--- src/rtl/seq_booth_multiplier.sv ---
// Sequential N x N multiplier with start/busy/done handshake.
// Signed operations use radix-2 Booth recoding, unsigned ones use shift-add.
// One step per clock, fixed latency of N cycles; AQ only changes on completion.
module seq_booth_multiplier #(
    parameter int N         = 8,
    parameter bit SIGNED_EN = 1
) (
    input  logic           clock,
    input  logic           reset,
    input  logic           start,
    input  logic           is_signed,
    input  logic [N-1:0]   M,
    input  logic [N-1:0]   Qin,
    output logic           busy,
    output logic           done,
    output logic [2*N-1:0] AQ
);
    localparam int CW = $clog2(N + 1);

    typedef enum logic [1:0] {IDLE, RUN, DONE} state_t;

    state_t        state, state_nx;
    logic [N:0]    a, a_sum, a_nx;
    logic [N-1:0]  q, q_nx, m_reg;
    logic          q_m1, q_m1_nx, mode;
    logic [CW-1:0] count;
    logic          accept, last;
    logic [N:0]    m_sx, m_zx;

    // A is one bit wider than M so that subtracting -2^(N-1) and the
    // unsigned carry-out are both held exactly.
    assign m_sx = {m_reg[N-1], m_reg};
    assign m_zx = {1'b0, m_reg};

    // One multiply step: conditional add/subtract, then right shift of {A,Q,q_m1}.
    always_comb begin
        a_sum = a;
        if (mode) begin
            case ({q[0], q_m1})
                2'b01:   a_sum = a + m_sx;
                2'b10:   a_sum = a - m_sx;
                default: a_sum = a;
            endcase
        end else if (q[0]) begin
            a_sum = a + m_zx;
        end
        a_nx    = {mode ? a_sum[N] : 1'b0, a_sum[N:1]};
        q_nx    = {a_sum[0], q[N-1:1]};
        q_m1_nx = q[0];
    end

    // State register.
    always_ff @(posedge clock) begin
        if (reset) state <= IDLE;
        else       state <= state_nx;
    end

    // Next state and handshake outputs; start is only honoured in IDLE/DONE.
    always_comb begin
        state_nx = state;
        accept   = 1'b0;
        last     = 1'b0;
        busy     = 1'b0;
        done     = 1'b0;
        case (state)
            IDLE: begin
                if (start) begin
                    accept   = 1'b1;
                    state_nx = RUN;
                end
            end
            RUN: begin
                busy = 1'b1;
                if (count == CW'(1)) begin
                    last     = 1'b1;
                    state_nx = DONE;
                end
            end
            DONE: begin
                done = 1'b1;
                if (start) begin
                    accept   = 1'b1;
                    state_nx = RUN;
                end else begin
                    state_nx = IDLE;
                end
            end
            default: state_nx = IDLE;
        endcase
    end

    // Datapath: capture operands on accept, step while running, publish on the last step.
    always_ff @(posedge clock) begin
        if (reset) begin
            a     <= '0;
            q     <= '0;
            q_m1  <= 1'b0;
            count <= '0;
            m_reg <= '0;
            mode  <= 1'b0;
            AQ    <= '0;
        end else if (accept) begin
            a     <= '0;
            q     <= Qin;
            q_m1  <= 1'b0;
            count <= CW'(N);
            m_reg <= M;
            mode  <= is_signed & SIGNED_EN;
        end else if (state == RUN) begin
            a     <= a_nx;
            q     <= q_nx;
            q_m1  <= q_m1_nx;
            count <= count - 1'b1;
            if (last) AQ <= {a_nx[N-1:0], q_nx};
        end
    end

endmodule

--- config.mk ---
export PLATFORM = ihp-sg13g2
export DESIGN_NAME = seq_booth_multiplier
export DESIGN_NICKNAME = d
export VERILOG_FILES = /design/src/rtl/seq_booth_multiplier.sv
export SDC_FILE = /design/constraint.sdc
export NUM_CORES = 1
export LEC_CHECK = 0
export BUFFER_PORTS_ARGS = -buffer_cell sg13g2_buf_2
export CAP_MARGIN = 40
export CORE_ASPECT_RATIO = 1.5
export CORE_MARGIN = 30
export CORE_UTILIZATION = 45
export CTS_CLUSTER_SIZE = 6
export DETAILED_ROUTE_END_ITERATION = 12
export PLACE_DENSITY = 0.67
export SYNTH_ARGS = -nofsm -noshare
export SYNTH_HDL_FRONTEND = slang
export SYNTH_SLANG_ARGS = --single-unit
--- constraint.sdc ---
create_clock -name clock -period 1.8 [get_ports clock]
set_input_delay 0.27 -clock clock [delete_from_list [all_inputs] [get_ports clock]]
set_output_delay 0.27 -clock clock [all_outputs]
set_load 0.01 [all_outputs]
# == Yosys cells after proc, flatten, opt, wreduce, memory -nomap -nowiden ==
# Index checks and enable logic that the tools add are counted.
# word_totals
ff_bits,49
in_bits,20
# op_classes
n_addsub,4
muxes,18
bitwise,1
reduce_logical,6
eq_ne,7
# op_table
op,count
$mux W9,2
$pmux W9 S2,1
$mux W8,2
$add A9 B8 Y9,1
$add A9 B9 Y9,1
$sub A9 B9 Y9,1
$mux W1,8
$mux W4,2
$pmux W2 S3,1
$eq A2 B1 Y1 const B,2
$eq A2 B2 Y1 const B,2
$eq A4 B1 Y1 const B,1
$mux W2,2
$ne A2 B2 Y1 const B,2
$reduce_or A2 Y1,2
$sub A4 B1 Y4 const B,1
$reduce_and A3 Y1,1
$logic_not A2 Y1,1
$reduce_and A2 Y1,1
$reduce_bool A2 Y1,1
$not A1 Y1,1

# == Depth between registers and ports, before layout ==
# logic_depth
depth_word,5
mapped_depth,13
mapped_depth_nobuf,10

# == Worst setup path before layout ==
# OpenSTA, ideal clock, no wires.
# synth_timing
path_kind,register to register
startpoint,register a[0]
endpoint,register AQ[14]
stages_incl_launch_ff,13
synth_period_minus_slack_ps,1853
arrival_time_ps,1726
path_buffers,2
setup_slack_ps,-53
path_cell_list,dfrbpq_1 > buf_16 > and2_2 > buf_8 > a221oi_1 > nor4_2 > o21ai_1 > a221oi_1 > nor3_1 > xnor2_1 > a221oi_1 > mux2_1 > o21ai_1
# synth_between
elab_chain_cells,3
elab_cells_between_ends,6
# synth_lines
element,line,rtl
start: declaration,23,"logic [N:0] a, a_sum, a_nx;"
start signal: assignment,110,a <= a_nx;
"$sub A9 B9 Y9, or another cell as far along",41,2'b10: a_sum = a - m_sx;
$pmux W9 S2 or $mux W9 (tied branches),"39, 44",
$mux W9 *,38,if (mode) begin
end signal: assignment,114,"if (last) AQ <= {a_nx[N-1:0], q_nx};"
end: declaration,16,output logic [2*N-1:0] AQ
# Every way passes the cells marked *; elsewhere a longest branch is shown, timed or not.
# A chain may end at the register's enable or synchronous reset.

# == Final worst setup path ==
# layout_timing
startpoint,register m_reg[2]
endpoint,register AQ[15]
# layout_between
elab_chain_cells,3
elab_cells_between_ends,6
# layout_lines
element,line,rtl
start: declaration,24,"logic [N-1:0] q, q_nx, m_reg;"
start signal: assignment,99,m_reg <= '0;
start signal: assignment,107,m_reg <= M;
"$sub A9 B9 Y9, or another cell as far along",41,
$pmux W9 S2 or $mux W9 (tied branches),"39, 44",
$mux W9 *,38,
# Marks and branches as above.

==> flow_summary_export.csv <==
group,metric,value,unit
clocking,path_clk_slew,30,ps
yosys,yosysTopAreaCellShare,0.380,
route,drt-initial-drc-count,146,
place,io_buffers,37,
grt,grt_max_degree,9,
finish,top_regs,"AQ (16), a (9)",
place,gp_congestion,0.516,
place,hpwl,11000,um
yosys,synth_area,6320,um^2
critical_path,cp_slowest_stage_delay,210,ps
grt,grt_pass1_wl,21700,um
finish,layout_commonest_cell,"buf_1",
sta,worstMarginPinSlew,330,ps
sta,max_freq,538,MHz
clocking,hold_buffers,0,
yosys,avgSynthCellArea,14.2,um^2
floorplanning,die_w,157,um
floorplanning,start_util,0.456,
yosys,synth_cells,446,
sta,whs,264,ps
grt,grtUsageTotal,0.0593,
yosys,yosys_warnings,1,
sta,fin_crit_sh,1.03,
power,p_per_area,339,nW/um^2
sta,hold_viol,0,
clocking,htreeDepth,3,
yosys,ys_ff_latch,49,
floorplanning,die_h,205,um
clocking,cts_buffers,9,
critical_path,cp-end-kind,"flip-flop",
sta,rsz0062_at_grt,"yes",
sta,drv_fanout,0,
clocking,clock_latency,180,ps
yosys,yosysUniqueCellTypes,35,
floorplanning,num_rows,38,
critical_path,path_max_fanout,7,
flow_run,cap_violations,0,
sta,setup_viol,9,
floorplanning,io_pins,38,
clocking,clockBufferDepth,2,
yosys,yosysTopAreaCell,"dfrbpq_1",
grt,antenna_found_initial,0,
critical_path,cp.required,1850,ps
route,num_vias,3576,
finish,layout-drive-gt1-share,0.163,
route,routedWlPerCell,22.5,um
yosys,synthTopCellsByArea,"dfrbpq_1 38%, nand2_1 8.6%, a21oi_1 6.6%, o21ai_1 4.5%, xnor2_1 4.1%",
route,ant_nets,0,
power,p_leak,411,nW
floorplanning,die_area,32100,um^2
critical_path,cpMostUsedCell,"buf_1",
power,power,2.63,mW
grt,grt_overflow_total,0,
power,irDropWorstVdd,0.00451,V
critical_path,cpLargestDelayFamily,"simple AND/OR/NAND/NOR gates",
route,post-route-drc-count,0,
finish,finalNetCount,636,
clocking,cts_tree,"done",
critical_path,crit_type,"reg -> reg",
grt,grt_pass1_vias,3388,
sta,min_period,1860,ps
finish,n_fill_cell,828,
status,violations,"negative setup slack",
critical_path,slowest_stage,"dfrbpq_2",
floorplanning,floorplan.tapcells,0,
yosys,yosysSeqAreaShare,0.380,
sta,fin_worst_skew,4.37,ps
sta,maxSlewHeadroom,0.868,
route,first_pass_iters,4,
finish,largest_reg_flops,16,
finish,synthToLayoutAreaGrowth,22.6,%
critical_path,arrival,1910,ps
critical_path,path_cells,"buf_1 > nor4_2 > buf_1 > nor4_2 > nor3_2 > and3_1 > nor2b_1 > o21ai_1 > buf_2 > a21o_1 > nand3_1 > buf_1 > nand2b_1 > nand3_1",
route,via_per_inst,5.76,
finish,largest-register,"AQ",
sta,slew_viol_final,0,
sta,fin_ws,-60.0,ps
finish,final_cell_mix,"95 x buf_1, 75 x nand2_1, 53 x buf_2",
critical_path,crit_buf_inv,4,
clocking,cts_sinks,49,
floorplanning,core_area,13900,um^2
sta,fin_setup_tns,-359,ps
route,wirelength,14000,um
critical_path,cp-start-kind,"flip-flop",
status,status,"finished with violations",
clocking,root_buffer,"buf_8",
finish,num_antenna_cells,0,
hold_path,hp-class,"in -> reg",
Yosys cell counts (all sizes together):
cell     n
and2    12
nor2b   10
tiehi    1
a221oi   9
a21o     8
a22oi   16
nand2b   8
and4     1
nand3   24
nor3    13
nor4    10
xnor2   18
nand4    8
nor2    26
mux2     5
o21ai   31
buf     40
dfrbpq  49
or3      4
or2      6
nand2   75
a21oi   46
and3     1
xor2     3
or4      4
inv     18
layer usage:
metal   GRT usage  vias to the layer above  wire (um)
Metal1          -                     1872          -
Metal2      0.168                     1567       8000
Metal3     0.0747                      135       4930
Metal4    0.00575                        2       1030
Metal5          0                        -         19
report_power, final:
part | total [mW] | internal (mW) | switching (mW)
logic | 0.419 | 0.180 | 0.239
registers | 1.55 | 1.52 | 0.0259
clock network | 0.662 | 0.380 | 0.282
logic make-up after synthesis:
kind of cell | count (synthesis) | synth area share
xor+xnor | 21 | 0.0483
buf+inv | 58 | 0.102
other cells | 1 | 0.00115
compound gates | 110 | 0.175
simple gates | 202 | 0.279
flops | 49 | 0.380
mux | 5 | 0.0144
worst min-delay path: stages:
cell and delay (ps):
buf_2 60, nand2_1 30, a21oi_1 50
final timing paths:
path,endpoint,cells after the start,startpoint,slack (ps)
hold reg to reg,AQ[14],2,AQ[14],300
setup reg to reg,AQ[15],14,m_reg[2],-60
setup / recovery,AQ[15],14,m_reg[2],-60
hold / removal,m_reg[6],3,M[6],260
cell type report:
class | count | area [um^2] | share of cell area
clock buffer | 9 | 212 | 0.0274
clock inverter | 7 | 38.1 | 0.00492
inverter | 18 | 103 | 0.0134
multi-input combinational | 338 | 3380 | 0.436
sequential | 49 | 2410 | 0.312
tie | 49 | 356 | 0.0459
timing repair buffer | 151 | 1240 | 0.160
timing repair:
action                     4_1_cts  5_1_grt
hold endpoints to repair         0        0
gates resized for setup         21        9
pin swaps                       26       25
setup endpoints to repair       10       14
setup buffers                   16       11
through the flow:
stage,setup WS [ps],instances,area [um^2],util
after floorplan,-8.80,494,6670,-
after global placement,-89.0,578,7120,0.514
after detailed placement,-148,578,7120,0.514
after CTS,-56.8,610,7600,0.549
after global routing,-198,621,7740,0.559
final,-60.0,621,7740,0.559
Note: power is estimated with default switching activity, not from simulation.
